===== src/rtl/id_decode_pipe_if.sv =====
// Purpose: IF/ID -> ID -> ID/EX handshake and registered decode bus of id_decode_pipe.
// Ports: upstream if_valid_i/pc_i/inst_i with id_ready_o back; downstream ex_ready_i/flush_i
//        in, ex_valid_o plus the registered decode fields out. slave = decode stage, master = neighbours.
interface id_decode_pipe_if #(
  parameter int XLEN = 32,
  parameter int AW   = 5
);
  // IF/ID side
  logic            if_valid_i;
  logic [XLEN-1:0] pc_i;
  logic [31:0]     inst_i;
  logic            id_ready_o;
  // EX side control
  logic            ex_ready_i;
  logic            flush_i;
  // ID/EX register contents
  logic            ex_valid_o;
  logic [XLEN-1:0] pc_o;
  logic [XLEN-1:0] reg1_o;
  logic [XLEN-1:0] reg2_o;
  logic [XLEN-1:0] imm_o;
  logic [6:0]      opcode_o;
  logic [2:0]      funct3_o;
  logic            funct7b_o;
  logic            wreg_o;
  logic [AW-1:0]   wd_o;

  modport slave (
    input  if_valid_i, pc_i, inst_i, ex_ready_i, flush_i,
    output id_ready_o, ex_valid_o, pc_o, reg1_o, reg2_o, imm_o,
           opcode_o, funct3_o, funct7b_o, wreg_o, wd_o
  );

  modport master (
    output if_valid_i, pc_i, inst_i, ex_ready_i, flush_i,
    input  id_ready_o, ex_valid_o, pc_o, reg1_o, reg2_o, imm_o,
           opcode_o, funct3_o, funct7b_o, wreg_o, wd_o
  );
endinterface


===== src/rtl/id_decode_pipe.sv =====
// Purpose: RV32I decode stage with operand bypass, ID-resolved jumps/branches, load-use scoreboard
//          and a built-in ID/EX register. Latency: one cycle from fire to ex_valid_o.
// Ports: io (pipeline handshake + ID/EX bus), regfile read port, NFWD bypass ports, write-back port,
//        jump_o/jump_addr_o redirect and load_stall_o. Backpressure: ID/EX holds while ex_ready_i is low.
module id_decode_pipe #(
  parameter  int XLEN = 32,
  parameter  int NREG = 32,
  parameter  int NFWD = 2,
  localparam int AW   = $clog2(NREG)
) (
  input  logic                 clk,
  input  logic                 rst,
  id_decode_pipe_if.slave      io,
  output logic                 reg1_read_o,
  output logic                 reg2_read_o,
  output logic [AW-1:0]        reg1_addr_o,
  output logic [AW-1:0]        reg2_addr_o,
  input  logic [XLEN-1:0]      reg1_data_i,
  input  logic [XLEN-1:0]      reg2_data_i,
  input  logic [NFWD-1:0]      fwd_valid_i,
  input  logic [NFWD*AW-1:0]   fwd_addr_i,
  input  logic [NFWD*XLEN-1:0] fwd_data_i,
  input  logic                 wb_valid_i,
  input  logic [AW-1:0]        wb_addr_i,
  input  logic [XLEN-1:0]      wb_data_i,
  output logic                 jump_o,
  output logic [XLEN-1:0]      jump_addr_o,
  output logic                 load_stall_o
);

  localparam logic [6:0] OPC_LUI    = 7'b0110111;
  localparam logic [6:0] OPC_AUIPC  = 7'b0010111;
  localparam logic [6:0] OPC_JAL    = 7'b1101111;
  localparam logic [6:0] OPC_JALR   = 7'b1100111;
  localparam logic [6:0] OPC_BRANCH = 7'b1100011;
  localparam logic [6:0] OPC_LOAD   = 7'b0000011;
  localparam logic [6:0] OPC_STORE  = 7'b0100011;
  localparam logic [6:0] OPC_OPIMM  = 7'b0010011;
  localparam logic [6:0] OPC_OP     = 7'b0110011;

  // Operand source priority: x0, bypass ports in index order, write-back, regfile.
  function automatic logic [XLEN-1:0] pick_operand(
    input logic [AW-1:0]        addr,
    input logic [XLEN-1:0]      rf_data,
    input logic [NFWD-1:0]      fv,
    input logic [NFWD*AW-1:0]   fa,
    input logic [NFWD*XLEN-1:0] fd,
    input logic                 wv,
    input logic [AW-1:0]        wa,
    input logic [XLEN-1:0]      wdat
  );
    logic [XLEN-1:0] res;
    logic            hit;
    res = rf_data;
    hit = 1'b0;
    if (addr == '0) begin
      res = '0;
      hit = 1'b1;
    end
    for (int i = 0; i < NFWD; i++) begin
      if (!hit && fv[i] && (fa[i*AW +: AW] == addr)) begin
        res = fd[i*XLEN +: XLEN];
        hit = 1'b1;
      end
    end
    if (!hit && wv && (wa == addr)) begin
      res = wdat;
    end
    return res;
  endfunction

  // Instruction fields
  logic [31:0]     inst;
  logic [6:0]      opc;
  logic [2:0]      f3;
  logic [AW-1:0]   rd, rs1, rs2;
  logic [XLEN-1:0] imm_i, imm_s, imm_b, imm_u, imm_j;

  assign inst  = io.inst_i;
  assign opc   = inst[6:0];
  assign f3    = inst[14:12];
  assign rd    = AW'(inst[11:7]);
  assign rs1   = AW'(inst[19:15]);
  assign rs2   = AW'(inst[24:20]);
  assign imm_i = XLEN'($signed(inst[31:20]));
  assign imm_s = XLEN'($signed({inst[31:25], inst[11:7]}));
  assign imm_b = XLEN'($signed({inst[31], inst[7], inst[30:25], inst[11:8], 1'b0}));
  assign imm_u = XLEN'($signed({inst[31:12], 12'h000}));
  assign imm_j = XLEN'($signed({inst[31], inst[19:12], inst[20], inst[30:21], 1'b0}));

  // Opcode class decode; anything unrecognised falls through as a NOP.
  logic            rd1_en, rd2_en, writes, is_load, is_jal, is_jalr, is_br;
  logic [XLEN-1:0] imm_sel;

  always_comb begin
    rd1_en  = 1'b0;
    rd2_en  = 1'b0;
    writes  = 1'b0;
    is_load = 1'b0;
    is_jal  = 1'b0;
    is_jalr = 1'b0;
    is_br   = 1'b0;
    imm_sel = '0;
    case (opc)
      OPC_LUI, OPC_AUIPC: begin
        writes  = 1'b1;
        imm_sel = imm_u;
      end
      OPC_JAL: begin
        writes  = 1'b1;
        is_jal  = 1'b1;
        imm_sel = imm_j;
      end
      OPC_JALR: begin
        rd1_en  = 1'b1;
        writes  = 1'b1;
        is_jalr = 1'b1;
        imm_sel = imm_i;
      end
      OPC_LOAD: begin
        rd1_en  = 1'b1;
        writes  = 1'b1;
        is_load = 1'b1;
        imm_sel = imm_i;
      end
      OPC_OPIMM: begin
        rd1_en  = 1'b1;
        writes  = 1'b1;
        imm_sel = imm_i;
      end
      OPC_BRANCH: begin
        rd1_en  = 1'b1;
        rd2_en  = 1'b1;
        is_br   = 1'b1;
        imm_sel = imm_b;
      end
      OPC_STORE: begin
        rd1_en  = 1'b1;
        rd2_en  = 1'b1;
        imm_sel = imm_s;
      end
      OPC_OP: begin
        rd1_en  = 1'b1;
        rd2_en  = 1'b1;
        writes  = 1'b1;
      end
      default: ;
    endcase
  end

  logic wreg_dec;
  assign wreg_dec    = writes & (rd != '0);
  assign reg1_read_o = rd1_en;
  assign reg2_read_o = rd2_en;
  assign reg1_addr_o = rs1;
  assign reg2_addr_o = rs2;

  // Operands; a source the instruction does not read is presented as 0.
  logic [XLEN-1:0] op1, op2;
  assign op1 = rd1_en ? pick_operand(rs1, reg1_data_i, fwd_valid_i, fwd_addr_i, fwd_data_i,
                                     wb_valid_i, wb_addr_i, wb_data_i) : '0;
  assign op2 = rd2_en ? pick_operand(rs2, reg2_data_i, fwd_valid_i, fwd_addr_i, fwd_data_i,
                                     wb_valid_i, wb_addr_i, wb_data_i) : '0;

  // Scoreboard: a write-back this cycle already satisfies the dependency, so it is
  // masked out of the hazard check rather than waiting for the registered clear.
  logic [NREG-1:0] pend_q, pend_d, pend_eff;
  logic            hazard, adv, fire;

  always_comb begin
    for (int r = 0; r < NREG; r++) begin
      pend_eff[r] = pend_q[r] & ~(wb_valid_i && (wb_addr_i == AW'(r)));
    end
  end

  assign hazard        = io.if_valid_i & ((rd1_en & pend_eff[rs1]) | (rd2_en & pend_eff[rs2]));
  assign load_stall_o  = ~rst & hazard;
  assign adv           = io.ex_ready_i | ~io.ex_valid_o;
  assign io.id_ready_o = ~rst & adv & ~hazard & ~io.flush_i;
  assign fire          = io.if_valid_i & io.id_ready_o;

  // Clear first, then set, so a load re-targeting the register being written back stays pending.
  always_comb begin
    pend_d = pend_q;
    if (wb_valid_i) begin
      pend_d[wb_addr_i] = 1'b0;
    end
    if (fire && is_load && (rd != '0)) begin
      pend_d[rd] = 1'b1;
    end
  end

  // Branch/jump resolution
  logic            br_taken, jump_hit;
  logic [XLEN-1:0] jump_tgt, jalr_sum;

  always_comb begin
    br_taken = 1'b0;
    case (f3)
      3'b000:  br_taken = (op1 == op2);
      3'b001:  br_taken = (op1 != op2);
      3'b100:  br_taken = ($signed(op1) <  $signed(op2));
      3'b101:  br_taken = ($signed(op1) >= $signed(op2));
      3'b110:  br_taken = (op1 <  op2);
      3'b111:  br_taken = (op1 >= op2);
      default: br_taken = 1'b0;
    endcase
  end

  assign jalr_sum = op1 + imm_i;

  always_comb begin
    jump_hit = 1'b0;
    jump_tgt = '0;
    if (is_jal) begin
      jump_hit = 1'b1;
      jump_tgt = io.pc_i + imm_j;
    end else if (is_jalr) begin
      jump_hit = 1'b1;
      jump_tgt = {jalr_sum[XLEN-1:1], 1'b0};
    end else if (is_br && br_taken) begin
      jump_hit = 1'b1;
      jump_tgt = io.pc_i + imm_b;
    end
  end

  assign jump_o      = fire & jump_hit;
  assign jump_addr_o = jump_o ? jump_tgt : '0;

  // ID/EX register
  logic            ex_valid_q, ex_valid_d;
  logic [XLEN-1:0] pc_q, pc_d, reg1_q, reg1_d, reg2_q, reg2_d, imm_q, imm_d;
  logic [6:0]      opcode_q, opcode_d;
  logic [2:0]      funct3_q, funct3_d;
  logic            funct7b_q, funct7b_d, wreg_q, wreg_d;
  logic [AW-1:0]   wd_q, wd_d;

  always_comb begin
    ex_valid_d = ex_valid_q;
    pc_d       = pc_q;
    reg1_d     = reg1_q;
    reg2_d     = reg2_q;
    imm_d      = imm_q;
    opcode_d   = opcode_q;
    funct3_d   = funct3_q;
    funct7b_d  = funct7b_q;
    wreg_d     = wreg_q;
    wd_d       = wd_q;
    if (io.flush_i || (adv && !fire)) begin
      // Bubble: flush wins over a stalled EX; an empty slot is also loaded as a bubble.
      ex_valid_d = 1'b0;
      pc_d       = '0;
      reg1_d     = '0;
      reg2_d     = '0;
      imm_d      = '0;
      opcode_d   = '0;
      funct3_d   = '0;
      funct7b_d  = 1'b0;
      wreg_d     = 1'b0;
      wd_d       = '0;
    end else if (adv) begin
      ex_valid_d = 1'b1;
      pc_d       = io.pc_i;
      reg1_d     = op1;
      reg2_d     = op2;
      imm_d      = imm_sel;
      opcode_d   = opc;
      funct3_d   = f3;
      funct7b_d  = inst[30];
      wreg_d     = wreg_dec;
      wd_d       = rd;
    end
  end

  always_ff @(posedge clk) begin
    if (rst) begin
      ex_valid_q <= 1'b0;
      pc_q       <= '0;
      reg1_q     <= '0;
      reg2_q     <= '0;
      imm_q      <= '0;
      opcode_q   <= '0;
      funct3_q   <= '0;
      funct7b_q  <= 1'b0;
      wreg_q     <= 1'b0;
      wd_q       <= '0;
      pend_q     <= '0;
    end else begin
      ex_valid_q <= ex_valid_d;
      pc_q       <= pc_d;
      reg1_q     <= reg1_d;
      reg2_q     <= reg2_d;
      imm_q      <= imm_d;
      opcode_q   <= opcode_d;
      funct3_q   <= funct3_d;
      funct7b_q  <= funct7b_d;
      wreg_q     <= wreg_d;
      wd_q       <= wd_d;
      pend_q     <= pend_d;
    end
  end

  assign io.ex_valid_o = ex_valid_q;
  assign io.pc_o       = pc_q;
  assign io.reg1_o     = reg1_q;
  assign io.reg2_o     = reg2_q;
  assign io.imm_o      = imm_q;
  assign io.opcode_o   = opcode_q;
  assign io.funct3_o   = funct3_q;
  assign io.funct7b_o  = funct7b_q;
  assign io.wreg_o     = wreg_q;
  assign io.wd_o       = wd_q;

endmodule


===== src/flat_wrapper.sv =====
// flat-port wrapper written by rule: the top's interface ports become plain ports
module id_decode_pipe_flat 
#(
  parameter  int XLEN = 32,
  parameter  int NREG = 32,
  parameter  int NFWD = 2,
  localparam int AW   = $clog2(NREG)
)
  (clk, rst, reg1_read_o, reg2_read_o, reg1_addr_o, reg2_addr_o, reg1_data_i, reg2_data_i, fwd_valid_i, fwd_addr_i, fwd_data_i, wb_valid_i, wb_addr_i, wb_data_i, jump_o, jump_addr_o, load_stall_o, io_if_valid_i, io_pc_i, io_inst_i, io_ex_ready_i, io_flush_i, io_id_ready_o, io_ex_valid_o, io_pc_o, io_reg1_o, io_reg2_o, io_imm_o, io_opcode_o, io_funct3_o, io_funct7b_o, io_wreg_o, io_wd_o);
  id_decode_pipe_if #(.XLEN(XLEN), .AW(5)) io_i ();
  input  logic clk;
  input  logic rst;
  output logic reg1_read_o;
  output logic reg2_read_o;
  output logic [AW-1:0] reg1_addr_o;
  output logic [AW-1:0] reg2_addr_o;
  input  logic [XLEN-1:0] reg1_data_i;
  input  logic [XLEN-1:0] reg2_data_i;
  input  logic [NFWD-1:0] fwd_valid_i;
  input  logic [NFWD*AW-1:0] fwd_addr_i;
  input  logic [NFWD*XLEN-1:0] fwd_data_i;
  input  logic wb_valid_i;
  input  logic [AW-1:0] wb_addr_i;
  input  logic [XLEN-1:0] wb_data_i;
  output logic jump_o;
  output logic [XLEN-1:0] jump_addr_o;
  output logic load_stall_o;
  input wire logic [$bits(io_i.if_valid_i)-1:0] io_if_valid_i;
  input wire logic [$bits(io_i.pc_i)-1:0] io_pc_i;
  input wire logic [$bits(io_i.inst_i)-1:0] io_inst_i;
  input wire logic [$bits(io_i.ex_ready_i)-1:0] io_ex_ready_i;
  input wire logic [$bits(io_i.flush_i)-1:0] io_flush_i;
  output wire logic [$bits(io_i.id_ready_o)-1:0] io_id_ready_o;
  output wire logic [$bits(io_i.ex_valid_o)-1:0] io_ex_valid_o;
  output wire logic [$bits(io_i.pc_o)-1:0] io_pc_o;
  output wire logic [$bits(io_i.reg1_o)-1:0] io_reg1_o;
  output wire logic [$bits(io_i.reg2_o)-1:0] io_reg2_o;
  output wire logic [$bits(io_i.imm_o)-1:0] io_imm_o;
  output wire logic [$bits(io_i.opcode_o)-1:0] io_opcode_o;
  output wire logic [$bits(io_i.funct3_o)-1:0] io_funct3_o;
  output wire logic [$bits(io_i.funct7b_o)-1:0] io_funct7b_o;
  output wire logic [$bits(io_i.wreg_o)-1:0] io_wreg_o;
  output wire logic [$bits(io_i.wd_o)-1:0] io_wd_o;
  assign io_i.if_valid_i = io_if_valid_i;
  assign io_i.pc_i = io_pc_i;
  assign io_i.inst_i = io_inst_i;
  assign io_i.ex_ready_i = io_ex_ready_i;
  assign io_i.flush_i = io_flush_i;
  assign io_id_ready_o = io_i.id_ready_o;
  assign io_ex_valid_o = io_i.ex_valid_o;
  assign io_pc_o = io_i.pc_o;
  assign io_reg1_o = io_i.reg1_o;
  assign io_reg2_o = io_i.reg2_o;
  assign io_imm_o = io_i.imm_o;
  assign io_opcode_o = io_i.opcode_o;
  assign io_funct3_o = io_i.funct3_o;
  assign io_funct7b_o = io_i.funct7b_o;
  assign io_wreg_o = io_i.wreg_o;
  assign io_wd_o = io_i.wd_o;
  id_decode_pipe #(.XLEN(XLEN), .NREG(NREG), .NFWD(NFWD)) u_core (.clk(clk), .rst(rst), .io(io_i), .reg1_read_o(reg1_read_o), .reg2_read_o(reg2_read_o), .reg1_addr_o(reg1_addr_o), .reg2_addr_o(reg2_addr_o), .reg1_data_i(reg1_data_i), .reg2_data_i(reg2_data_i), .fwd_valid_i(fwd_valid_i), .fwd_addr_i(fwd_addr_i), .fwd_data_i(fwd_data_i), .wb_valid_i(wb_valid_i), .wb_addr_i(wb_addr_i), .wb_data_i(wb_data_i), .jump_o(jump_o), .jump_addr_o(jump_addr_o), .load_stall_o(load_stall_o));
endmodule

===== config.mk =====
export PLATFORM = ihp-sg13g2
export DESIGN_NAME = id_decode_pipe_flat
export DESIGN_NICKNAME = d
export VERILOG_FILES = /design/src/rtl/id_decode_pipe_if.sv /design/src/rtl/id_decode_pipe.sv /design/src/flat_wrapper.sv
export SDC_FILE = /design/constraint.sdc
export NUM_CORES = 1
export LEC_CHECK = 0
export ABC_AREA = 1
export BUFFER_PORTS_ARGS = -buffer_cell sg13g2_buf_2
export CAP_MARGIN = 25
export CELL_PAD_IN_SITES_DETAIL_PLACEMENT = 0
export CELL_PAD_IN_SITES_GLOBAL_PLACEMENT = 2
export CORE_ASPECT_RATIO = 0.5
export CORE_MARGIN = 17
export CORE_UTILIZATION = 33
export CTS_BUF_LIST = sg13g2_buf_4 sg13g2_buf_8 sg13g2_buf_16
export CTS_CLUSTER_SIZE = 4
export DETAILED_ROUTE_END_ITERATION = 12
export PLACE_DENSITY_LB_ADDON = 0.1
export SKIP_LAST_GASP = 1
export SYNTH_ARGS = -nofsm -noshare
export SYNTH_HDL_FRONTEND = slang
export SYNTH_SLANG_ARGS = --single-unit

===== constraint.sdc =====
create_clock -name clk -period 4.2 [get_ports clk]
set_input_delay 0.63 -clock clk [delete_from_list [all_inputs] [get_ports clk]]
set_output_delay 0.63 -clock clk [all_outputs]
set_load 0.1 [all_outputs]

==> results_dict.tcl, run 1 <==
set metrics [dict create \
    critical-path-top-delay-family "simple AND/OR/NAND/NOR gates" \
    hpwl_um 95100 \
    gp_congestion 0.512 \
    slew_violations 0 \
    rows 56 \
    violations "fanout limit, setup timing" \
    ir_worst_vdd_v 0.00972 \
    layout_commonest_cell "buf_1" \
    firstDrtPassIters 5 \
    slowest_delay_ps 200 \
    period_minus_slack_ps 4470 \
    synth_cell_type_count 38 \
    cts_buffers 49 \
    post-route-util_pct 48.7 \
    io_buffers 439 \
    fin_nets 4155 \
    skew_ps 13.7 \
    totalWireLength_um 113000 \
    ys_warn_count 1 \
    power.leakage_nw 3160 \
    path_max_fanout 8 \
    rsz0062_at_grt "true" \
    grt_overflow 0 \
    cts_tree "done" \
    fmax_ghz 0.224 \
    rrSetupSlack_ps 1920 \
    cap_violations 0 \
    wl_metal2_um 57600 \
    post_drt_wl_per_cell_um 28.9 \
    wl_metal3_um 52400 \
    cts_max_path_buffers 3 \
    dp.cells 3746 \
    drc 0 \
    cp_slowest_cell "a21o_2" \
    cp-end-kind "output pin" \
    drv_fanout 1 \
    worst_slack_ps -266 \
    grt_max_degree 17 \
    setup_viol 34 \
    antenna_found_initial 0 \
    die_area_um2 116000 \
    worstPathArrival_ps 3840 \
    yosys_register_bits 178 \
    worst_slew_pin_slew_ps 666 \
    core_um2 91300 \
    first_global_vias 22426 \
    cp-start-kind "input port" \
    synth_top_area_cell "dfrbpq_1" \
    die_w_um 466 \
    diodes 0 \
    relSlewSlack_pct 73.4 \
    syn_inst 2727 \
    ios 440 \
    min_path_type "reg2reg" \
    crit_buf_inv 11 \
    finalNonFillerCells 3920 \
    start_util_pct 33.7 \
    outcome "finished, violations left" \
    drive_gt1_share_pct 20.1 \
    grt_pass1_wl_um 166000 \
    ant_nets 0 \
    yosysSeqAreaShare_pct 28.3 \
    yosys-top-cells-area "dfrbpq_1 28%, nand2_1 12%, a21oi_1 11%, o21ai_1 9.2%, nor2_1 6.2%" \
    hold_buffers 0 \
    clock-sinks 178 \
    clkTransAtPathRegs_ps 20 \
    syn_to_final_growth_pct 44.7 \
    drt_iter0_drc 1114 \
    avgSynthCellArea_um2 11.3 \
    cpMostUsedCell "nand2_2" \
    vias 21467 \
    cts_root_buf "buf_16" \
    cts.htree.levels 5 \
    routed_via_density 5.48 \
    crit_required_ps 3570 \
    synth_top_area_share_pct 28.3 \
    hold_viol_final 0 \
    crit_type "in2out" \
    fin_setup_tns_ps -7770 \
    powerDensity_nw_per_um2 127 \
    worst_skew_pair.late_latency_ps 310 \
    grt_usage_pct 12.5 \
    fp.dieH_um 250 \
    metal4_length_um 3390 \
    synthFlopType "dfrbpq_1" \
    syn-cell-area_um2 30800 \
    layout_common_cells "598 x buf_1, 471 x nand2_1, 441 x buf_2, 352 x a21oi_1, 313 x o21ai_1" \
    timing.final.crit_share_pct 106 \
    taps 0 \
]
-- synth_stat cells (all sizes together) (12+ instances only) --
| cell | number |
|---|---|
| xnor2 | 64 |
| inv | 307 |
| dfrbpq | 178 |
| a22oi | 44 |
| xor2 | 26 |
| nand2b | 78 |
| o21ai | 313 |
| nand3 | 172 |
| nand2 | 543 |
| a21o | 12 |
| and2 | 12 |
| buf | 204 |
| nor2b | 43 |
| nor3 | 32 |
| a21oi | 390 |
| nand3b | 12 |
| nand4 | 12 |
| nor2 | 264 |
-- tightest hold or removal path: stages, from the launching register on --
cell and delay, ps:
dfrbpq_1 170, nand2_1 40, a21oi_1 50
-- final timing paths --
check / from / end / cells after the start
min: u_core.io.reg1_o[9] / u_core.io.reg1_o[9] / 2
max reg2reg: u_core.pend_q[4] / u_core.io.imm_o[22] / 19
max: io_inst_i[20] / jump_addr_o[16] / 36
min reg2reg: u_core.io.reg1_o[9] / u_core.io.reg1_o[9] / 2
-- state kept, by name (all words and copies together) (netlist names) --
| name | cells |
|---|---|
| u_core.io.wd_o | 5 |
| u_core.io.wreg_o | 1 |
| u_core.io.pc_o | 32 |
| u_core.io.imm_o | 32 |
| u_core.pend_q | 32 |
| u_core.io.reg1_o | 32 |
| u_core.io.reg2_o | 32 |
| u_core.io.ex_valid_o | 1 |
| u_core.io.funct7b_o | 1 |
| u_core.io.funct3_o | 3 |
| u_core.io.opcode_o | 7 |
-- area by class of cell --
cell class              count  area (um2)
fillers                  5871       46800
multi-input cells        2037       18500
repair buffers           1157       11900
flip-flops and latches    178        8720
clock buffers              49        2220
inverters                 307        1800
tie cells                 178        1290
clock inverters            14        76.2
-- stage by stage --
stage	hold WS (ps)	total power [W]	area (um2)	setup slack [ps]
global placement	293	0.00313	40500	-459
detailed placement	293	0.00313	40500	-545
global route	317	0.00583	44500	-525
floorplan	276	0.00282	32200	32.2
CTS	300	0.00563	44300	-291
finish	299	0.00564	44500	-266
-- per-layer routing --
layer	vias up	part of all wire, %	GRT usage [%]
Metal5	-	0.025	0
Metal4	2	3.0	0.581
Metal3	433	46	21.2
Metal2	9838	51	29.1
Metal1	11194	-	-
-- where the power goes --
part           switching, W  internal (W)
registers        0.00000216       0.00231
clock network      0.000759       0.00170
logic              0.000536      0.000330
-- timing repair --
action | 4_1_cts | 5_1_grt
pin swaps | 39 | 46
resized for setup | 79 | 57
endpoints found under the setup margin | 33 | 35
setup buffers | 125 | 20
-- kinds of logic (layout without fill, tap and decap cells) --
logic type             after synthesis  count (layout)  share of synthesized area (%)
AND/OR/NAND/NOR                   1181            1181                           31.2
AO/OA/AOI/OAI                      766             766                           23.2
buffers and inverters              511            1527                           13.0
flip-flops                         178             178                           28.3
XOR/XNOR                            90              90                           4.25
other                                1             178                         0.0236
No activity file was read; power rests on OpenSTA's default activity.
==> run 2: changes to the inputs <==
--- a/config.mk
+++ b/config.mk
@@ -5,15 +5,14 @@
 export SDC_FILE = /design/constraint.sdc
 export NUM_CORES = 1
 export LEC_CHECK = 0
-export ABC_AREA = 1
 export BUFFER_PORTS_ARGS = -buffer_cell sg13g2_buf_2
 export CAP_MARGIN = 25
 export CELL_PAD_IN_SITES_DETAIL_PLACEMENT = 0
 export CELL_PAD_IN_SITES_GLOBAL_PLACEMENT = 2
 export CORE_ASPECT_RATIO = 0.5
 export CORE_MARGIN = 17
-export CORE_UTILIZATION = 33
-export CTS_BUF_LIST = sg13g2_buf_4 sg13g2_buf_8 sg13g2_buf_16
+export CORE_UTILIZATION = 35
+export CTS_BUF_LIST = sg13g2_buf_8
 export CTS_CLUSTER_SIZE = 4
 export DETAILED_ROUTE_END_ITERATION = 12
 export PLACE_DENSITY_LB_ADDON = 0.1
==> results_dict.tcl, run 2 <==
set metrics [dict create \
    worstPathArrival_ps 3890 \
    slew_violations 0 \
    first_global_vias 23886 \
    crit_type "in2out" \
    antenna_found_initial 0 \
    outcome "finished, violations left" \
    cts_tree "done" \
    clkTransAtPathRegs_ps 30 \
    worst_slack_ps -324 \
    yosysSeqAreaShare_pct 25.5 \
    synth_cell_type_count 42 \
    dp.cells 3732 \
    die_area_um2 121000 \
    diodes 0 \
    power.total_w 0.00479 \
    syn_inst 2739 \
    synthFlopType "dfrbpq_1" \
    totalWireLength_um 132000 \
    cp-start-kind "input port" \
    rsz0062_at_grt "true" \
    gp_congestion 0.567 \
    place_ws_ps -460 \
    skew_ps 15.3 \
    cap_violations 0 \
    grt_overflow 0 \
    cts_buffers 49 \
    cts.htree.levels 5 \
    fp.dieH_um 255 \
    holdWs_ps 290 \
    worst_skew_pair.late_latency_ps 330 \
    violations "fanout limit, setup timing" \
    path_max_fanout 5 \
    clock-sinks 178 \
    metal4_length_um 5870 \
    taps 0 \
    place_area_um2 43400 \
    ir_worst_vdd_v 0.00649 \
    grt_usage_pct 13.7 \
    cp-end-kind "output pin" \
    grt_pass1_wl_um 189000 \
    ios 440 \
    yosys-top-cells-area "dfrbpq_1 25%, a21oi_1 7.3%, nand2_1 7.3%, o21ai_1 5.2%, nor2_1 5.1%" \
    firstDrtPassIters 5 \
    synth_top_area_cell "dfrbpq_1" \
    fin_nets 4126 \
    wl_metal2_um 63100 \
    drc 0 \
    io_buffers 439 \
    hpwl_um 113000 \
    routed_via_density 6.02 \
    wl_metal3_um 61900 \
    die_w_um 476 \
    layout_commonest_cell "buf_1" \
    layout_common_cells "650 x buf_1, 502 x buf_2, 335 x nand2_1, 261 x a21oi_1, 230 x nor2_1" \
    relSlewSlack_pct 75.6 \
    grt_max_degree 17 \
    syn_to_final_growth_pct 35.0 \
    ant_nets 0 \
    cts_max_path_buffers 3 \
    synth_top_area_share_pct 25.5 \
    avgSynthCellArea_um2 12.5 \
    post_drt_wl_per_cell_um 33.9 \
    drt_iter0_drc 1603 \
    setup_viol 33 \
    synth_common_cells "342 x nand2_1, 275 x a21oi_1, 239 x nor2_1" \
    timing.final.crit_share_pct 108 \
    rows 57 \
    powerDensity_nw_per_um2 104 \
    worst_slew_pin_slew_ps 612 \
    crit_required_ps 3570 \
    ys_warn_count 1 \
    syn-cell-area_um2 34200 \
    core_um2 95100 \
    hold_viol_final 0 \
    drive_gt1_share_pct 21.1 \
    design_area_um2 46200 \
    cts_root_buf "buf_8" \
    period_minus_slack_ps 4520 \
    vias 23434 \
    finalNonFillerCells 3891 \
    yosysMostFrequentCell "nand2_1" \
    start_util_pct 36.0 \
    fmax_ghz 0.221 \
    min_path_type "reg2reg" \
    yosys_register_bits 178 \
    power.leakage_nw 3280 \
    drv_fanout 1 \
]
## run 2: cell types whose count changed after synthesis, sizes merged, moves of 45 or more
cell | previous run | this run
and2 | 12 | 92
o21ai | 313 | 197
nand2b | 78 | 33
nor3 | 32 | 92
inv | 307 | 88
a22oi | 44 | 141
nand3 | 172 | 108
nand2 | 543 | 348
a21oi | 390 | 306
a221oi | 7 | 81
buf | 204 | 372
## run 2: what timing repair did
item,CTS,global route
pin swaps,126,94
hold buffers,0,0
setup buffers,66,37
setup endpoints to repair,33,33
gates resized for setup,90,41
## run 2: worst max-delay path: stages
cell	delay, ps
buf_16	60
buf_8	70
xor2_1	110
nor4_2	170
buf_8	120
buf_1	90
buf_2	100
a21oi_1	80
o21ai_1	140
nand4_1	140
buf_2	120
buf_1	80
nand3_1	50
nand3_1	110
nor4_2	160
a221oi_1	130
buf_2	130
a21oi_2	150
o21ai_1	130
a221oi_1	220
buf_2	150
and3_1	120
mux2_1	100
xor2_1	150
a22oi_1	120
a21oi_2	140
buf_16	120
## run 2: logic make-up after synthesis
| group | synth area share, % |
|---|---|
| AO/OA/AOI/OAI | 23.7 |
| XOR/XNOR | 6.02 |
| buffers and inverters | 12.8 |
| flip-flops | 25.5 |
| multiplexers | 2.50 |
| other | 0.0212 |
| AND/OR/NAND/NOR | 29.5 |
## run 2: worst paths after layout
path,start,depth (start not counted),end,slack (ps)
setup / recovery,io_inst_i[18],27,jump_addr_o[28],-320
hold / removal,u_core.io.pc_o[26],2,u_core.io.pc_o[26],290
setup reg to reg,u_core.pend_q[8],18,u_core.io.imm_o[10],1620
hold reg to reg,u_core.io.pc_o[26],2,u_core.io.pc_o[26],290
## run 2: power by group
part,internal [W],switching (W),total [W]
registers,0.00230,0.00000205,0.00230
logic,0.000412,0.000604,0.00102
clock network,0.000867,0.000606,0.00148
total,0.00358,0.00121,0.00479
## run 2: layout make-up
| type | instances | area [um2] |
|---|---|---|
| fill | 6109 | 49000 |
| multi-input combinational | 2100 | 21400 |
| timing repair buffer | 1284 | 13100 |
| sequential | 178 | 8720 |
| tie | 178 | 1290 |
| clock buffer | 49 | 1160 |
| inverter | 88 | 501 |
| clock inverter | 14 | 76.2 |
## run 2: metrics by stage
stage | TNS (ps) | utilization, %
CTS | -6420 | 47.9
detailed placement | -13980 | 45.6
floorplan | -216 | -
global route | -16330 | 48.5
finish | -9640 | 48.5
global placement | -11000 | 45.6
## run 2: per-layer routing
metal | global-route usage, % | vias up | share of wire [%]
Metal3 | 23.6 | 743 | 47
Metal5 | 0.309 | - | 0.80
Metal1 | - | 11730 | -
Metal2 | 31.2 | 10924 | 48
Metal4 | 0.629 | 37 | 4.5
==> run 3: changes to the inputs <==
==> constraint.sdc (replaced) <==
create_clock -name clk -period 4.2 [get_ports clk]
set_input_delay 0.63 -clock clk [delete_from_list [all_inputs] [get_ports clk]]
set_output_delay 0.63 -clock clk [all_outputs]
set_load 0.02 [all_outputs]
==> results_dict.tcl, run 3 (synthesized netlist as in run 2, its figures left out) <==
set metrics [dict create \
    gp_congestion 0.584 \
    fmax_ghz 0.218 \
    slowest_delay_ps 210 \
    slew_violations 0 \
    cpMostUsedCell "buf_2" \
    drive_gt1_share_pct 20.7 \
    path_max_fanout 8 \
    power.total_w 0.00475 \
    firstDrtPassIters 7 \
    start_util_pct 36.0 \
    pwr-share-clk_pct 30.8 \
    worstPathArrival_ps 3950 \
    setup_viol 34 \
    crit_required_ps 3570 \
    ir_worst_vdd_v 0.00393 \
    core_um2 95100 \
    antenna_found_initial 0 \
    seq_power_share_pct 48.5 \
    io_buffers 439 \
    post_drt_wl_per_cell_um 33.7 \
    internal_power_w 0.00358 \
    clock-sinks 178 \
    period_minus_slack_ps 4580 \
    drc 0 \
    place_area_um2 42000 \
    cp-end-kind "output pin" \
    vias 24191 \
    syn_to_final_growth_pct 33.5 \
    cp-start-kind "input port" \
    post-route-util_pct 48.0 \
    grt_overflow 0 \
    diodes 0 \
    hold_viol_final 0 \
    grt_max_degree 17 \
    routed_via_density 6.08 \
    min_path_type "reg2reg" \
    switching_share_pct 24.5 \
    worst_skew_pair.late_latency_ps 330 \
    powerDensity_nw_per_um2 104 \
    skew_ps 13.5 \
    totalWireLength_um 134000 \
    grt_pass1_wl_um 192000 \
    violations "fanout limit, setup timing" \
    fp.dieH_um 255 \
    cts_buffers 49 \
    layout_commonest_cell "buf_1" \
    relSlewSlack_pct 73.4 \
    ios 440 \
    first_global_vias 24291 \
    die_w_um 476 \
    worst_slack_ps -382 \
    fin_nets 4217 \
    clkTransAtPathRegs_ps 40 \
    rows 57 \
    power_frac_comb_pct 20.7 \
    switchingPower_w 0.00116 \
    die_area_um2 121000 \
    cts_max_path_buffers 3 \
    drv_fanout 1 \
    cts_tree "done" \
    rsz0062_at_grt "true" \
    cap_violations 0 \
    worst_slew_pin_slew_ps 668 \
    outcome "finished, violations left" \
    layout_common_cells "726 x buf_1, 552 x buf_2, 336 x nand2_1, 266 x a21oi_1, 234 x nor2_1" \
    drt_iter0_drc 1946 \
    timing.final.crit_share_pct 109 \
    grt_usage_pct 13.9 \
    taps 0 \
    crit_type "in2out" \
    cts_root_buf "buf_8" \
    hpwl_um 114000 \
    ant_nets 0 \
    cp_slowest_cell "a221oi_1" \
    fill_cells 6123 \
    power.leakage_nw 3280 \
    cts.htree.levels 5 \
    design_area_um2 45700 \
]
-- run 3: cell count changes in the layout (fill, tap and decap cells not counted), sizes merged --
cell / change
buf: +91
-- run 3: path summary, 6_finish.rpt --
| kind | start | to | slack [ps] | cells after the start |
|---|---|---|---|---|
| worst max-delay path | io_inst_i[24] | jump_addr_o[26] | -380 | 27 |
| worst min-delay path | u_core.io.pc_o[21] | u_core.io.pc_o[21] | 290 | 2 |
| worst max register to register | u_core.pend_q[10] | u_core.io.imm_o[25] | 1580 | 17 |
| worst min register to register | u_core.io.pc_o[21] | u_core.io.pc_o[21] | 290 | 2 |
-- run 3: cell type report --
| type | instances | area [um2] | share of cell area, % |
|---|---|---|---|
| clock buffer | 49 | 1160 | 2.53 |
| sequential | 178 | 8720 | 19.1 |
| clock inverter | 14 | 76.2 | 0.167 |
| multi-input combinational | 2100 | 21300 | 46.7 |
| inverter | 88 | 492 | 1.08 |
| tie | 178 | 1290 | 2.83 |
| timing repair buffer | 1375 | 12600 | 27.6 |
-- run 3: metal layers --
metal   wire length [um]  up-vias  global-route usage (%)  part of all wire [%]
Metal2             63500    11371                    31.6                    47
Metal4              6320       28                   0.417                   4.7
Metal3             63600      866                    24.1                    47
Metal1                 -    11926                       -                     -
Metal5               855        -                   0.254                  0.64
-- run 3: per-stage QoR --
step / hold slack (ps) / TNS (ps) / instances / setup WS (ps)
floorplan: 271 / 0 / 2916 / 247
finish: 288 / -10980 / 3982 / -382
detailed placement: 281 / -15080 / 3745 / -516
global route: 306 / -18210 / 3982 / -610
CTS: 291 / -8500 / 3948 / -287
global placement: 280 / -11620 / 3745 / -484
-- run 3: power groups by stage --
stage / combinational, W / clock, W / sequential (W)
final: 0.000983 / 0.00146 / 0.00230
after global routing: 0.00107 / 0.00156 / 0.00230
after CTS: 0.000942 / 0.00148 / 0.00230
after detailed placement: 0.000903 / 0 / 0.00233
after global placement: 0.000900 / 0 / 0.00233
after floorplan: 0.000551 / 0 / 0.00233
-- run 3: critical path: cells and delay by family --
family,cells,cell delay (ps)
AO/OA/AOI/OAI,12,1510
XOR/XNOR,1,90
buffers and inverters,10,1100
AND/OR/NAND/NOR,4,600
-- run 3: repair_timing --
action                                  in CTS  in global routing
gates resized for setup                    102                 65
pin swaps                                   89                 89
hold buffers                                 0                  0
endpoints found under the setup margin      33                 34
setup buffers                              142                 51
endpoints found under the hold margin        0                  0
